===== config.mk =====
export PLATFORM = ihp-sg13g2
export DESIGN_NAME = ori_fifo_rd_stream_flat
export DESIGN_NICKNAME = d
export VERILOG_FILES = /design/src/rtl/ori_fifo_rd_pkg.sv /design/src/rtl/ori_fifo_rd_stream_if.sv /design/src/rtl/ori_skid2.sv /design/src/rtl/ori_fifo_rd_stream.sv /design/src/flat_wrapper.sv
export SDC_FILE = /design/constraint.sdc
export NUM_CORES = 1
export LEC_CHECK = 0
export ABC_AREA = 0
export CAP_MARGIN = 10
export CORE_ASPECT_RATIO = 1.75
export CORE_UTILIZATION = 60
export DETAILED_ROUTE_END_ITERATION = 10
export DONT_BUFFER_PORTS = 1
export PLACE_DENSITY = 0.8
export SLEW_MARGIN = 10
export SYNTH_ARGS = -nofsm -noshare
export SYNTH_HDL_FRONTEND = slang
export SYNTH_SLANG_ARGS = --single-unit

===== constraint.sdc =====
create_clock -name clk -period 2 [get_ports clk]
set_input_delay 0.4 -clock clk [delete_from_list [all_inputs] [get_ports clk]]
set_output_delay 0.4 -clock clk [all_outputs]
set_load 0.01 [all_outputs]

===== src/rtl/ori_fifo_rd_pkg.sv =====
// Shared types and constants for the ori_fifo read-side stream adapter.
package ori_fifo_rd_pkg;

    localparam int BEAT_CNT_W = 32;

    typedef enum logic [1:0] {
        EMPTY = 2'd0,
        ONE   = 2'd1,
        TWO   = 2'd2
    } occ_e;

endpackage


===== src/rtl/ori_fifo_rd_stream_if.sv =====
// FIFO read port plus output valid/ready stream of the ori_fifo read adapter.
// master = adapter side, slave = FIFO/consumer side.
interface ori_fifo_rd_stream_if
    import ori_fifo_rd_pkg::*;
#(
    parameter int WIDTH = 512
);
    localparam int W = (WIDTH < 1) ? 1 : WIDTH;

    logic                  fifo_empty_i;
    logic                  fifo_rd_en_o;
    logic [W-1:0]          fifo_rd_data_i;
    logic                  m_valid_o;
    logic [W-1:0]          m_data_o;
    logic                  m_ready_i;
    logic [BEAT_CNT_W-1:0] beat_cnt_o;

    modport master (
        input  fifo_empty_i,
        output fifo_rd_en_o,
        input  fifo_rd_data_i,
        output m_valid_o,
        output m_data_o,
        input  m_ready_i,
        output beat_cnt_o
    );

    modport slave (
        output fifo_empty_i,
        input  fifo_rd_en_o,
        output fifo_rd_data_i,
        input  m_valid_o,
        input  m_data_o,
        output m_ready_i,
        input  beat_cnt_o
    );

endinterface


===== src/rtl/ori_skid2.sv =====
// Generic 2-entry registered buffer (head/tail) with push, pop and occupancy.
//   state | meaning
//   EMPTY | no entries, head/tail undefined
//   ONE   | head valid
//   TWO   | head and tail valid, tail is the younger entry
module ori_skid2
    import ori_fifo_rd_pkg::*;
#(
    parameter int WIDTH = 512
) (
    input  logic                                 clk,
    input  logic                                 rst,
    input  logic                                 push_i,
    input  logic [((WIDTH < 1) ? 1 : WIDTH)-1:0] push_data_i,
    input  logic                                 pop_i,
    output occ_e                                 occ_o,
    output logic [((WIDTH < 1) ? 1 : WIDTH)-1:0] head_o
);
    localparam int W = (WIDTH < 1) ? 1 : WIDTH;

    occ_e         occ_q, occ_d;
    logic [W-1:0] head_q, head_d;
    logic [W-1:0] tail_q, tail_d;
    logic         pop;

    assign pop = pop_i && (occ_q != EMPTY);

    always_comb begin
        occ_d  = occ_q;
        head_d = head_q;
        tail_d = tail_q;
        unique case (occ_q)
            EMPTY: begin
                if (push_i) begin
                    occ_d  = ONE;
                    head_d = push_data_i;
                end
            end
            ONE: begin
                if (push_i && pop) begin
                    head_d = push_data_i;
                end else if (push_i) begin
                    occ_d  = TWO;
                    tail_d = push_data_i;
                end else if (pop) begin
                    occ_d = EMPTY;
                end
            end
            TWO: begin
                // A push here only ever accompanies a pop; keep it ordered anyway.
                if (pop) begin
                    head_d = tail_q;
                    if (push_i) begin
                        tail_d = push_data_i;
                    end else begin
                        occ_d = ONE;
                    end
                end
            end
            default: occ_d = EMPTY;
        endcase
    end

    always_ff @(posedge clk) begin
        if (rst) begin
            occ_q <= EMPTY;
        end else begin
            occ_q <= occ_d;
        end
    end

    always_ff @(posedge clk) begin
        head_q <= head_d;
        tail_q <= tail_d;
    end

    assign occ_o  = occ_q;
    assign head_o = head_q;

endmodule


===== src/rtl/ori_fifo_rd_stream.sv =====
// Read-side adapter: issues rd_en into a 1-cycle-latency FIFO and presents a registered valid/ready stream.
// Optional accepted-beat counter enabled by defining ORI_FIFO_RD_BEAT_CNT_EN.
module ori_fifo_rd_stream
    import ori_fifo_rd_pkg::*;
#(
    parameter int WIDTH = 512
) (
    input  logic                 clk,
    input  logic                 rst,
    ori_fifo_rd_stream_if.master bus
);
    localparam int W = (WIDTH < 1) ? 1 : WIDTH;

    occ_e         occ;
    logic [1:0]   occ_n;
    logic [W-1:0] head;
    logic         m_valid;
    logic         pop;
    logic         rd_en;
    logic [2:0]   demand;
    logic         inflight_q, inflight_d;

    assign occ_n   = occ;
    assign m_valid = (occ != EMPTY);
    assign pop     = m_valid && bus.m_ready_i;

    // Slots already owed (buffered + in flight) after this cycle's pop must leave room.
    always_comb begin
        demand     = 3'(occ_n) + 3'(inflight_q) - 3'(pop);
        rd_en      = !rst && !bus.fifo_empty_i && (demand < 3'd2);
        inflight_d = rd_en;
    end

    always_ff @(posedge clk) begin
        if (rst) begin
            inflight_q <= 1'b0;
        end else begin
            inflight_q <= inflight_d;
        end
    end

    ori_skid2 #(
        .WIDTH (W)
    ) u_skid (
        .clk         (clk),
        .rst         (rst),
        .push_i      (inflight_q),
        .push_data_i (bus.fifo_rd_data_i),
        .pop_i       (pop),
        .occ_o       (occ),
        .head_o      (head)
    );

    assign bus.fifo_rd_en_o = rd_en;
    assign bus.m_valid_o    = m_valid;
    assign bus.m_data_o     = head;

`ifdef ORI_FIFO_RD_BEAT_CNT_EN
    logic [BEAT_CNT_W-1:0] beat_cnt_q, beat_cnt_d;

    always_comb begin
        beat_cnt_d = beat_cnt_q + BEAT_CNT_W'(pop);
    end

    always_ff @(posedge clk) begin
        if (rst) begin
            beat_cnt_q <= '0;
        end else begin
            beat_cnt_q <= beat_cnt_d;
        end
    end

    assign bus.beat_cnt_o = beat_cnt_q;
`else
    assign bus.beat_cnt_o = '0;
`endif

endmodule


===== src/flat_wrapper.sv =====
// flat-port wrapper written by rule: the top's interface ports become plain ports
module ori_fifo_rd_stream_flat import ori_fifo_rd_pkg::*;
#(
    parameter int WIDTH = 512
)
  (clk, rst, bus_fifo_empty_i, bus_fifo_rd_en_o, bus_fifo_rd_data_i, bus_m_valid_o, bus_m_data_o, bus_m_ready_i, bus_beat_cnt_o);
  ori_fifo_rd_stream_if #(.WIDTH(WIDTH)) bus_i ();
  input  logic clk;
  input  logic rst;
  input wire logic [$bits(bus_i.fifo_empty_i)-1:0] bus_fifo_empty_i;
  output wire logic [$bits(bus_i.fifo_rd_en_o)-1:0] bus_fifo_rd_en_o;
  input wire logic [$bits(bus_i.fifo_rd_data_i)-1:0] bus_fifo_rd_data_i;
  output wire logic [$bits(bus_i.m_valid_o)-1:0] bus_m_valid_o;
  output wire logic [$bits(bus_i.m_data_o)-1:0] bus_m_data_o;
  input wire logic [$bits(bus_i.m_ready_i)-1:0] bus_m_ready_i;
  output wire logic [$bits(bus_i.beat_cnt_o)-1:0] bus_beat_cnt_o;
  assign bus_i.fifo_empty_i = bus_fifo_empty_i;
  assign bus_fifo_rd_en_o = bus_i.fifo_rd_en_o;
  assign bus_i.fifo_rd_data_i = bus_fifo_rd_data_i;
  assign bus_m_valid_o = bus_i.m_valid_o;
  assign bus_m_data_o = bus_i.m_data_o;
  assign bus_i.m_ready_i = bus_m_ready_i;
  assign bus_beat_cnt_o = bus_i.beat_cnt_o;
  ori_fifo_rd_stream #(.WIDTH(WIDTH)) u_core (.clk(clk), .rst(rst), .bus(bus_i));
endmodule

===== ihp-sg13g2_excerpts/config.mk =====
# Some lines of ihp-sg13g2/config.mk
# A value set with ?= is a default, which the design's own settings replace.
export DONT_USE_CELLS += \
sg13g2_lgcp_1 \
sg13g2_sighold \
sg13g2_slgcp_1 \
sg13g2_dfrbp_2
export MIN_ROUTING_LAYER    ?= Metal2
export MAX_ROUTING_LAYER    ?= Metal5

===== ihp-sg13g2_excerpts/tech.lef =====
# Some lines of ihp-sg13g2/lef/sg13g2_tech.lef
LAYER Metal2
  TYPE ROUTING ;
  DIRECTION VERTICAL ;
  PITCH 0.48 ;
  WIDTH 0.20 ;
END Metal2
LAYER Metal3
  TYPE ROUTING ;
  DIRECTION HORIZONTAL ;
  PITCH 0.42 ;
  WIDTH 0.20 ;
END Metal3
LAYER Metal4
  TYPE ROUTING ;
  DIRECTION VERTICAL ;
  PITCH 0.48 ;
  WIDTH 0.20 ;
END Metal4
LAYER Metal5
  TYPE ROUTING ;
  DIRECTION HORIZONTAL ;
  PITCH 0.42 ;
  WIDTH 0.20 ;
END Metal5
# Some lines of ihp-sg13g2/lef/sg13g2_stdcell.lef
SITE CoreSite
  CLASS CORE ;
  SIZE 0.48 BY 3.78 ;
END CoreSite

===== ihp-sg13g2_excerpts/setRC.tcl =====
# Some lines of ihp-sg13g2/setRC.tcl
# kohm/um and pF/um, for estimates until the routed wires are extracted.
set_layer_rc -layer Metal2 -resistance 2.53519E-03 -capacitance 1.69121E-04
set_layer_rc -layer Metal3 -resistance 1.54329E-03 -capacitance 1.82832E-04
set_layer_rc -layer Metal4 -resistance 6.31424E-04 -capacitance 1.66454E-04
set_layer_rc -layer Metal5 -resistance 6.84051E-04 -capacitance 8.57431E-05
set_wire_rc -signal -resistance 2.07259E-03 -capacitance 1.73072E-04
set_wire_rc -clock -resistance 2.48603E-03 -capacitance 1.44812E-04

===== ihp-sg13g2_excerpts/cells.lib =====
/* Excerpt of the cell library that the flow read, with its values unchanged. Cells: for some kinds
   of gate, the type with the most total area after synthesis (run 1). Some cells of the worst setup
   path after layout (run 1) are included. Delay tables are given for some arcs of that path. Other
   cells, attributes and tables are omitted. */
/* ihp-sg13g2/lib/sg13g2_stdcell_typ_1p20V_25C.lib */
library (sg13g2_stdcell_typ_1p20V_25C) {
  delay_model : table_lookup;
  capacitive_load_unit (1,pf);
  leakage_power_unit : "1pW";
  time_unit : "1ns";
  voltage_unit : "1V";
  nom_temperature : 25;
  nom_voltage : 1.2;
  operating_conditions (sg13g2_stdcell_typ_1p20V_25C) {
    process : 1;
    temperature : 25;
    voltage : 1.2;
  }
  lu_table_template (TIMING_DELAY_7x7ds1) {
    variable_1 : input_net_transition;
    variable_2 : total_output_net_capacitance;
  }
  cell (sg13g2_buf_1) {
    area : 7.2576;
    pin (X) {
      direction : "output";
      function : "A";
      timing () {
        related_pin : "A";
        timing_sense : positive_unate;
        timing_type : combinational;
        cell_rise (TIMING_DELAY_7x7ds1) {
          index_1 ("0.0186, 0.0966, 0.174, 0.3294, 0.6408, 1.263, 2.5074");
          index_2 ("0.001, 0.0234, 0.039, 0.0648, 0.108, 0.18, 0.3");
          values ( \
            "0.0497009, 0.115315, 0.158891, 0.230819, 0.350969, 0.551218, 0.884669", \
            "0.0829743, 0.149228, 0.192875, 0.26469, 0.385024, 0.585176, 0.91895", \
            "0.103788, 0.170779, 0.214343, 0.286279, 0.406452, 0.606907, 0.940268", \
            "0.132908, 0.202704, 0.246186, 0.317797, 0.437829, 0.63809, 0.971759", \
            "0.172056, 0.249008, 0.292117, 0.363637, 0.483223, 0.683356, 1.01661", \
            "0.224761, 0.315172, 0.358203, 0.429152, 0.5489, 0.747993, 1.08054", \
            "0.295565, 0.406667, 0.45348, 0.525325, 0.64542, 0.845755, 1.1786" \
          );
        }
      }
    }
    pin (A) {
      direction : "input";
      capacitance : 0.00226339;
      rise_capacitance : 0.00229273;
      fall_capacitance : 0.00223405;
    }
  }
  cell (sg13g2_buf_16) {
    area : 45.36;
    cell_leakage_power : 1385.39;
    pin (X) {
      direction : "output";
      function : "A";
    }
    pin (A) {
      direction : "input";
      capacitance : 0.0170499;
      rise_capacitance : 0.0173358;
      fall_capacitance : 0.016764;
    }
  }
  cell (sg13g2_dfrbpq_1) {
    area : 48.9888;
    cell_leakage_power : 510.516;
    pin (Q) {
      direction : "output";
      function : "IQ";
    }
    pin (CLK) {
      direction : "input";
      capacitance : 0.00276968;
      rise_capacitance : 0.00296935;
      fall_capacitance : 0.00253673;
    }
    pin (D) {
      direction : "input";
      capacitance : 0.00141962;
      rise_capacitance : 0.00140953;
      fall_capacitance : 0.00142972;
    }
    pin (RESET_B) {
      direction : "input";
      capacitance : 0.00508666;
      rise_capacitance : 0.00509659;
      fall_capacitance : 0.00507838;
    }
    ff (IQ,IQN) {
      clear : "RESET_B'";
      clocked_on : "CLK";
      next_state : "D";
    }
  }
  cell (sg13g2_mux2_1) {
    area : 18.144;
    cell_leakage_power : 246.339;
    pin (X) {
      direction : "output";
      function : "(!S*A0)+(S*A1)";
    }
    pin (A0) {
      direction : "input";
      capacitance : 0.00278055;
      rise_capacitance : 0.00282301;
      fall_capacitance : 0.00273808;
    }
    pin (A1) {
      direction : "input";
      capacitance : 0.00288461;
      rise_capacitance : 0.0029269;
      fall_capacitance : 0.00284232;
    }
    pin (S) {
      direction : "input";
      capacitance : 0.00505031;
      rise_capacitance : 0.00509659;
      fall_capacitance : 0.00500403;
    }
  }
  cell (sg13g2_nor2b_2) {
    area : 12.7008;
    cell_leakage_power : 219.031;
    pin (Y) {
      direction : "output";
      function : "!(A+!B_N)";
      timing () {
        related_pin : "A";
        timing_sense : negative_unate;
        timing_type : combinational;
        cell_fall (TIMING_DELAY_7x7ds1) {
          index_1 ("0.0186, 0.0966, 0.174, 0.3294, 0.6408, 1.263, 2.5074");
          index_2 ("0.001, 0.0468, 0.078, 0.1296, 0.216, 0.36, 0.6");
          values ( \
            "0.0200522, 0.0762119, 0.112291, 0.171912, 0.271965, 0.438044, 0.715133", \
            "0.0392955, 0.122412, 0.161426, 0.222074, 0.321781, 0.488043, 0.765435", \
            "0.0494213, 0.157155, 0.202748, 0.268606, 0.370846, 0.537196, 0.814311", \
            "0.06187, 0.209249, 0.267419, 0.347226, 0.46118, 0.633665, 0.911071", \
            "0.0779327, 0.285803, 0.365152, 0.469308, 0.611523, 0.81034, 1.10478", \
            "0.0969394, 0.391791, 0.504998, 0.648573, 0.839886, 1.09313, 1.44283", \
            "0.116019, 0.526807, 0.692118, 0.90115, 1.1668, 1.51546, 1.96978" \
          );
        }
      }
    }
    pin (A) {
      direction : "input";
      capacitance : 0.00567165;
      rise_capacitance : 0.00582798;
      fall_capacitance : 0.00551533;
    }
    pin (B_N) {
      direction : "input";
      capacitance : 0.00268047;
      rise_capacitance : 0.00272502;
      fall_capacitance : 0.00263592;
    }
  }
}

### Word level (Yosys, flattened, before mapping)

Index checks and enable logic that the tools add are counted.

| operators by class | value |
|---|---|
| $add $sub $neg | 2 |
| $lt $le $gt $ge | 1 |
| eq/ne operators | 8 |
| muxes and demuxes | 15 |
| reductions and logical operators | 14 |

Operators with widths:

| operator | count |
|---|---|
| 2-to-1 mux 512 bit | 6 |
| case mux 512 bit (3 select lines) | 1 |
| case mux 512 bit (2 select lines) | 1 |
| 2-to-1 mux 2 bit | 6 |
| inequality test 2 bit (second input constant) | 4 |
| case mux 2 bit (3 select lines) | 1 |
| logical AND 1 bit | 5 |
| AND reduction 5 bit | 1 |
| AND reduction 4 bit | 1 |
| nonzero test 2 bit | 2 |
| adder 2 x 1 -> 3 bit | 1 |
| less-than comparator 3 x 2 -> 1 bit (second input constant) | 1 |
| inequality test 3 x 2 -> 1 bit (second input constant) | 1 |
| AND reduction 3 bit | 1 |
| nonzero test 3 bit | 1 |
| subtractor 3 x 1 -> 3 bit | 1 |
| == test 2 x 1 -> 1 bit (second input constant) | 1 |
| == test 2 bit (second input constant) | 1 |
| zero test 1 bit | 2 |
| zero test 2 bit | 1 |
| inequality test 2 x 1 -> 1 bit (second input constant) | 1 |

| word-level totals | value |
|---|---|
| bits in registers | 1,027 |
| input bits | 516 |
| output and inout bits | 546 |
| logic and storage cells | 44 |

### Depth between registers and ports, before layout

Gate-level depths: netlist (run 1).

| depth | value |
|---|---|
| word-level depth | 7 |
| gate-level depth with buffers | 8 |
| depth with buffers taken out | 3 |

### Cells and area by module

A second synthesis (run 1) with hierarchy kept.

| unflattened totals | value |
|---|---|
| cells, all modules | 2,808 |
| area total of the unflattened synthesis | 84,229.8 sq um |

By module, submodules not included:

| module | times used | cells an instance | area an instance (sq um) | sequential area each (sq um) |
|---|---|---|---|---|
| ori_skid2 | 1 | 2,763 | 83,832.4 | 50,262.5 |
| ori_fifo_rd_stream | 1 | 45 | 397.4 | 49.0 |

### Least setup slack after synthesis (run 1)

OpenSTA, ideal clock, no wires.

| timing path | value |
|---|---|
| kind | input -> register |
| start | in bus_m_ready_i |
| end | reg u_core.u_skid.tail_q[201] |
| library setup time | 0.122 ns |
| data arrival time | 1.165 ns |
| required time | 1.878 ns |
| path slack | 0.713 ns |
| cell stages on the path | 8 |
| buffers on the path | 5 |
| path through | buf_4 -> and2_1 -> a22oi_1 -> buf_4 -> buf_16 -> buf_16 -> buf_16 -> mux2_1 |

| between the ends | value |
|---|---|
| cells in the longest elaborated chain, start to end | 5 |

RTL lines:

| what | RTL line | RTL |
|---|---|---|
| start: declaration | flat_wrapper.sv:15 | `input wire logic [$bits(bus_i.m_ready_i)-1:0] bus_m_ready_i;` |
| logical AND 1 bit * | ori_fifo_rd_stream.sv:25 | `assign pop = m_valid && bus.m_ready_i;` |
| logical AND 1 bit * | ori_skid2.sv:26 | `assign pop = pop_i && (occ_q != EMPTY);` |
| logical AND 1 bit | ori_skid2.sv:40 | `if (push_i && pop) begin` |
| inequality test 2 bit (no line) | - |  |
| AND reduction 3 bit (no line) * | - |  |
| end signal: assignment | ori_skid2.sv:74 | `tail_q <= tail_d;` |
| end: declaration | ori_skid2.sv:23 | `logic [W-1:0] tail_q, tail_d;` |

Every way passes the cells marked *; elsewhere a longest branch is shown, timed or not.
A chain may end at the register's enable or synchronous reset.

### Worst setup path in the final report (run 1)

| timing path | value |
|---|---|
| start | reg u_core.u_skid.occ_q[1] (netlist: u_core.u_skid.occ_o[1]) |
| end | reg u_core.u_skid.tail_q[128] |

| between the ends | value |
|---|---|
| cells in the longest elaborated chain, start to end | 6 |

RTL lines:

| what | RTL line | RTL |
|---|---|---|
| start: declaration | ori_skid2.sv:21 | `occ_e occ_q, occ_d;` |
| start signal: assignment | ori_skid2.sv:66 | `occ_q <= EMPTY;` |
| start signal: assignment | ori_skid2.sv:68 | `occ_q <= occ_d;` |
| nonzero test 2 bit | ori_skid2.sv:26, ori_fifo_rd_stream.sv:24 |  |
| logical AND 1 bit | ori_fifo_rd_stream.sv:25 |  |
| logical AND 1 bit | ori_skid2.sv:26 |  |
| logical AND 1 bit | ori_skid2.sv:40 |  |
| inequality test 2 bit (no line) | - |  |
| AND reduction 3 bit (no line) | - |  |

Parallel ways exist; a longest one is shown, timed or not.

### The excerpt's cells in the synthesized netlist (run 1)

Instances and area:

| cell | count | total area (sq um) |
|---|---|---|
| dfrbpq_1 | 1,027 | 50,311.5 |
| mux2_1 | 1,536 | 27,869.2 |
| buf_16 | 74 | 3,356.6 |
| buf_1 | 32 | 232.2 |
| nor2b_2 | 3 | 38.1 |
| types not in the excerpt (15) | 132 | 2,228.0 |
| all cells | 2,804 | 84,035.6 |

### Worst setup path after layout (run 1), arc by arc

Loads are pin plus wire capacitance. Wire resistance can move a delay away from a plain table lookup.

| launch | value |
|---|---|
| kind | register -> register |
| launch clock arrival | 0.3949 ns |

Arcs:

| cell | pins | transitions | input wire delay (ns) | input slew (ns) | load capacitance (pF) | arc delay (ns) |
|---|---|---|---|---|---|---|
| dfrbpq_1 | CLK -> Q | rise -> rise | 0.0000 | 0.0233 | 0.0106 | 0.1864 |
| buf_1 | A -> X | rise -> rise | 0.0001 | 0.0522 | 0.0319 | 0.1535 |
| nor2b_2 | A -> Y | rise -> fall | 0.0002 | 0.1356 | 0.0116 | 0.0665 |
| a22oi_1 | A2 -> Y | fall -> rise | 0.0001 | 0.0449 | 0.0422 | 0.3116 |
| buf_2 | A -> X | rise -> rise | 0.0004 | 0.3761 | 0.0252 | 0.2012 |
| buf_1 | A -> X | rise -> rise | 0.0006 | 0.0706 | 0.0456 | 0.1995 |
| buf_1 | A -> X | rise -> rise | 0.0007 | 0.1908 | 0.0559 | 0.2645 |
| mux2_1 | S -> X | rise -> fall | 0.0006 | 0.2320 | 0.0077 | 0.2242 |

| at the end point | value |
|---|---|
| data arrival time | 2.0052 ns |
| required time | 2.2899 ns |
| path slack | 0.2848 ns |

==> results of run 1 <==
## cells by family after synthesis
logic type / count (synthesis) / share of synthesized area
buffers and inverters: 215 / 0.0666
multiplexers: 1536 / 0.332
AND/OR/NAND/NOR: 14 / 0.00166
AO/OA/AOI/OAI: 10 / 0.00123
other: 2 / 0.000173
flip-flops: 1027 / 0.599
## worst min path at each step
stage | startpoint | end
after global placement | u_core.u_skid.tail_q[311] | u_core.u_skid.tail_q[311]
after detailed placement | u_core.u_skid.tail_q[400] | u_core.u_skid.tail_q[400]
after floorplan | u_core.u_skid.tail_q[201] | u_core.u_skid.tail_q[201]
after CTS | bus_fifo_rd_data_i[123] | u_core.u_skid.tail_q[123]
final | bus_fifo_rd_data_i[358] | u_core.u_skid.tail_q[358]
after global routing | bus_fifo_rd_data_i[207] | u_core.u_skid.tail_q[207]
## worst max-delay path: cells and delay by family (launching register included)
family          cells  cell delay (ns)
compound gates      1             0.31
buf+inv             4             0.81
flops               1             0.19
mux                 1             0.22
simple gates        1             0.07
## through the flow
| stage | instance area (um^2) | power [W] |
|---|---|---|
| floorplan | 91700 | 0.0406 |
| global placement | 89000 | 0.0419 |
| detailed placement | 89000 | 0.0422 |
| CTS | 98100 | 0.0616 |
| global route | 101000 | 0.0634 |
| finish | 101000 | 0.0619 |
## routing by layer
layer / routed length [um] / GRT usage / vias to the layer above / share of wire
Metal2: 81300 / 0.261 / 11500 / 0.46
Metal3: 95500 / 0.251 / 266 / 0.53
Metal1: - / - / 13000 / -
Metal5: 24 / 0 / - / 0.00013
Metal4: 1690 / 0.0000504 / 6 / 0.0095
## state kept, by name (all words and copies together), names as in the netlist
signal	flops
u_core.u_skid.tail_q	512
u_core.inflight_q	1
u_core.u_skid.head_o	512
u_core.u_skid.occ_o	2
## where the power goes
group	internal, W	switching (W)
combinational	0.00324	0.00139
clock	0.0131	0.00626
sequential	0.0347	0.00318
total	0.0510	0.0108
## cells in the final DEF, fill, tap and decap left out, drive strengths merged
cell,Yosys,final
tielo,1,32
mux2,1536,1536
o21ai,2,2
nor2,1,1
nor2b,3,3
nand3b,1,1
dfrbpq,1027,1027
a21o,2,2
nand2b,4,4
or2,4,4
tiehi,1,1027
and2,1,1
inv,2,2
dlygate4sd3,0,205
a22oi,3,3
buf,213,493
a21oi,3,3
## layout make-up
cell class | instances | area (um^2)
Sequential cell | 1027 | 50300
Fill cell | 5083 | 38100
Multi-Input combinational cell | 1560 | 28100
Clock buffer | 180 | 8160
Tie cell | 1059 | 7690
Timing Repair Buffer | 518 | 6270
Inverter | 2 | 10.9
## repair_timing
action | 4_1_cts | 5_1_grt
setup endpoints to repair | 0 | 0
setup buffers | 0 | 0
hold endpoints to repair | 57 | 148
hold buffers | 57 | 148
==> summary.txt, run 1 <==
Outcome
  – Status: complete, but fails checks
  – Violated checks: max-fanout violations

Synth
  – Yosys top cell by area: dfrbpq_1
  – Top cells by count, synth: mux2_1 (1,536), dfrbpq_1 (1,027), buf_16 (74)
  – Synth unique cells: 20
  – Synth area leaders: dfrbpq_1 (60%), mux2_1 (33%), buf_16 (4.0%)
  – Top-count cell post-synth: mux2_1
  – Mean post-synth cell area: 30.0 um^2
  – Yosys top cell area share: 0.599
  – Gate Count Post-Synth: 2,804
  – Seq/Total Area, Yosys: 0.599
  – Synth Flop Type: dfrbpq_1
  – Ys Warns: 1
  – Yosys reg bits: 1,027
  – Synthesized cell area: 84,000 um^2

Floorplanning
  – Die height: 530 um
  – Initial core utilization: 0.606
  – Site row count: 130
  – Boundary pin count: 1,062
  – Core footprint: 139,000 um^2
  – N_taps: 0
  – Die ar.: 169,000 um^2
  – Chip width: 318 um

Clock network
  – CTS clk-pin slew, worst paths: 0.02 ns
  – Worst-skew pair later-pin latency: 0.42 ns
  – Post_cts resized: 0
  – # H-tree levels: 5
  – CTS Buffer Depth: 4
  – CTS buffer count: 178
  – CTS tree: built
  – Clock root buffer: buf_16
  – Clk sinks: 1,027

Setup path
  – CP required: 2.29 ns
  – Most frequent cell on the critical path: buf_1
  – Worst EP arrival: 2.01 ns
  – CP Cell Sequence: buf_1 -> nor2b_2 -> a22oi_1 -> buf_2 -> buf_1 -> buf_1 -> mux2_1
  – Startpoint Class: flop
  – Reg2Reg Setup Slack: 0.28 ns
  – Reg-to-reg startpoint: u_core.u_skid.occ_o[1]
  – Critical path's largest stage delay: 0.31 ns
  – Slowest cell on the critical path: a22oi_1
  – Crit Path Max Fanout: 8
  – Worst Setup EP: u_core.u_skid.tail_q[128]
  – Crit. End Element: flop
  – Classification of the worst setup path: reg2reg
  – CP Launch Point: u_core.u_skid.occ_o[1]
  – Worst r2r path cells: 7
  – Worst R2R End: u_core.u_skid.tail_q[128]

STA
  – Max-fanout violation count: 1
  – Final min period: 1.72 ns
  – RSZ-0062 raised after global routing: false
  – Final worst hold slack: 0.112 ns
  – Max-slew violation total from the final report: 0
  – Fmax: 583 MHz
  – Post-route setup TNS: 0 ns
  – Worst Tran Pin Value: 0.376 ns
  – Hold Fails Final Rpt: 0
  – Setup WS post-layout: 0.285 ns
  – Final Cycle Share: 0.858
  – Slew headroom: 0.850
  – Final setup viols: 0
  – Layout Skew: 0.0308 ns

Layout
  – Fraction of layout instances using a drive strength above 1: 0.0644
  – Final net count: 4,862
  – Antenna Cells: 0
  – Final Core Density: 0.725
  – Final Non-Filler Cells: 4,346
  – Area grow syn2layout: 19.7%

Placed design
  – Post-DP HPWL: 138 mm
  – Port bufs: 0
  – Placed insts: 3,961
  – Routability cong.: 0.676
  – Pre-CTS setup slack: 0.201 ns

GRT
  – Global-route wire length before repair: 237 mm
  – Vias in the first global route: 25,900
  – Initial antenna violation count: 0
  – Tot GR Track Use: 0.129
  – Largest net degree at the start of global routing: 17
  – GR Overflow Total: 0

Drt
  – DR WL/cell: 41.1 um
  – Initial DRC Count: 1,129
  – Final Routed Wirelength: 178 mm
  – Drt via density: 5.69
  – Via count: 24,700
  – DRC: 0
  – ANT nets after route: 0
  – DRT Pass-1 Iters: 5

Run
  – Max-cap viol count: 0

Pwr
  – Leak: 3320 nW
  – VDD IR max: 0.0155 V
  – PwrDens: 615 nW/um^2

Min path
  – WHS Path Cells: 1
  – Hold Crit Class: in2reg
Power figures use the tool's default switching activity.
==> run 2, diff against run 1 <==
CORE_ASPECT_RATIO = 0.8   (was 1.75)
==> run 2 against run 1 <==
The flow still finishes with violations (max-fanout violations). Critical path depth rose by 2. Clock power about the same. Sequential share of layout area increased by 1.8 points.
==> summary.txt, run 2 (synthesis results as in run 1) <==
Clock network
  – CTS Hold Buffers Added: 0
  – Clock root buffer: buf_16
  – CTS clk-pin slew, worst paths: 0.02 ns
  – Setup bufs post-CTS: 0
  – CTS Buffer Depth: 4
  – Worst-skew pair later-pin latency: 0.40 ns
  – CTS buffer count: 178
  – # H-tree levels: 5
  – Clk sinks: 1,027
  – Post_cts resized: 0
  – CTS tree: built

Placed design
  – Post-DP HPWL: 133 mm
  – Port bufs: 0
  – Routability cong.: 0.607
  – Placed inst area: 88,800 um^2

STA
  – Fmax: 572 MHz
  – Final worst hold slack: 0.0624 ns
  – RSZ-0062 raised after global routing: false
  – Final Cycle Share: 0.875
  – Worst Tran Pin Value: 0.349 ns
  – Layout Skew: 0.0101 ns
  – Hold Fails Final Rpt: 0
  – Final setup viols: 0
  – Post-route setup TNS: 0 ns
  – Slew headroom: 0.861
  – Max-slew violation total from the final report: 0
  – Max-fanout violation count: 1
  – Final min period: 1.75 ns

Outcome
  – Status: complete, but fails checks
  – Violated checks: max-fanout violations

Floorplanning
  – Die ar.: 168,000 um^2
  – Chip width: 453 um
  – Site row count: 88
  – Initial core utilization: 0.604
  – Die height: 370 um
  – Core footprint: 139,000 um^2
  – N_taps: 0
  – Boundary pin count: 1,062

Pwr
  – VDD IR max: 0.00863 V
  – P_int: 0.0508 W
  – Net Sw Power: 0.0105 W
  – Clk network pwr share: 0.315
  – Reg power frac: 0.615
  – PwrDens: 633 nW/um^2
  – Combinational power share: 0.070
  – Switching Share: 0.172
  – Leak: 3460 nW

Setup path
  – Worst R2R End: u_core.u_skid.tail_q[77]
  – Critical path's largest stage delay: 0.26 ns
  – Worst r2r path cells: 9
  – Reg-to-reg startpoint: u_core.u_skid.occ_o[1]
  – Reg2Reg Setup Slack: 0.25 ns
  – Crit Path Max Fanout: 8
  – Crit. End Element: flop
  – CP required: 2.28 ns
  – Slowest cell on the critical path: buf_1
  – Worst EP arrival: 2.03 ns
  – CP Cell Sequence: buf_1 -> nor2b_2 -> a22oi_1 -> buf_8 -> buf_8 -> buf_1 -> buf_1 -> buf_1 -> mux2_1
  – Startpoint Class: flop
  – Most frequent cell on the critical path: buf_1
  – Classification of the worst setup path: reg2reg
  – CP Launch Point: u_core.u_skid.occ_o[1]

Run
  – Max-cap viol count: 0

Layout
  – Area grow syn2layout: 15.4%
  – Commonest non-fill, non-tap cell in the layout: mux2_1
  – Final net count: 4,656
  – Most frequent cells in the layout: mux2_1 (1,536), dfrbpq_1 (1,027), tiehi (1,027), buf_1 (225), buf_16 (180)
  – Fraction of layout instances using a drive strength above 1: 0.0652
  – Post-Layout Inst Area: 97,000 um^2
  – Antenna Cells: 0
  – Final Core Density: 0.697

GRT
  – Metal4 Track Usage GR: 0.00209
  – Global-route wire length before repair: 226 mm
  – Initial antenna violation count: 0
  – GR Overflow Total: 0
  – Vias in the first global route: 25,800
  – GR Util Metal3: 0.204
  – Busiest grt layer: Metal2
  – Tot GR Track Use: 0.120
  – Grt Metal2 use: 0.280
  – Largest net degree at the start of global routing: 17

Drt
  – DRT Pass-1 Iters: 5
  – Final Routed Wirelength: 162 mm
  – Drt via density: 5.78
  – DRC: 0
  – DR WL/cell: 39.0 um
  – Initial DRC Count: 1,098
  – ANT nets after route: 0
  – Via count: 23,900

Min path
  – Hold Crit Start: rst
  – Hold Crit Class: in2reg
  – WHS Path Cells: 1
  – Worst Hold End: u_core.u_skid.occ_o[1]
[run 2: critical path, delay by kind of cell, from the launching register on]
kind / cells / cell delay [ns]
buf+inv: 6 / 0.99
mux: 1 / 0.22
flops: 1 / 0.18
simple gates: 1 / 0.12
compound gates: 1 / 0.11
[run 2: layout make-up]
class                   instances  area, um^2
flip-flops and latches       1027       50300
fillers                      5490       42100
multi-input cells            1560       28100
clock buffers                 180        8160
tie cells                    1059        7690
repair buffers                312        2710
inverters                       2        10.9
[run 2: power by group through the flow]
| stage | sequential [W] | combinational (W) | clock (W) |
|---|---|---|---|
| global placement | 0.0378 | 0.00408 | 0 |
| detailed placement | 0.0380 | 0.00418 | 0 |
| CTS | 0.0378 | 0.00426 | 0.0194 |
| floorplan | 0.0365 | 0.00405 | 0 |
| finish | 0.0377 | 0.00429 | 0.0194 |
| global route | 0.0381 | 0.00469 | 0.0201 |
[run 2: worst max path at each step]
| stage | slack (ns) | cells past startpoint | to |
|---|---|---|---|
| 2_1_floorplan | 0.71 | 8 | u_core.u_skid.tail_q[201] |
| 3_3_place_gp | 0.33 | 7 | u_core.u_skid.head_o[422] |
| 3_5_place_dp | 0.16 | 8 | u_core.u_skid.tail_q[210] |
| 4_1_cts | 0.23 | 9 | u_core.u_skid.tail_q[210] |
| 5_1_grt | 0.12 | 9 | u_core.u_skid.tail_q[77] |
| 6_report | 0.25 | 9 | u_core.u_skid.tail_q[77] |
[run 2: per-stage QoR]
step / setup WS [ns] / std cells / power, W
global route: 0.124 / 4140 / 0.0630
floorplan: 0.713 / 3861 / 0.0406
CTS: 0.231 / 4140 / 0.0614
finish: 0.251 / 4140 / 0.0614
detailed placement: 0.156 / 3960 / 0.0421
global placement: 0.327 / 3957 / 0.0419
[run 2: metal layers]
| metal | share of wire | vias to the layer above | wire [um] |
|---|---|---|---|
| Metal5 | 0.00016 | - | 26 |
| Metal4 | 0.017 | 3 | 2680 |
| Metal3 | 0.46 | 247 | 75100 |
| Metal2 | 0.52 | 11100 | 83800 |
| Metal1 | - | 12500 | - |
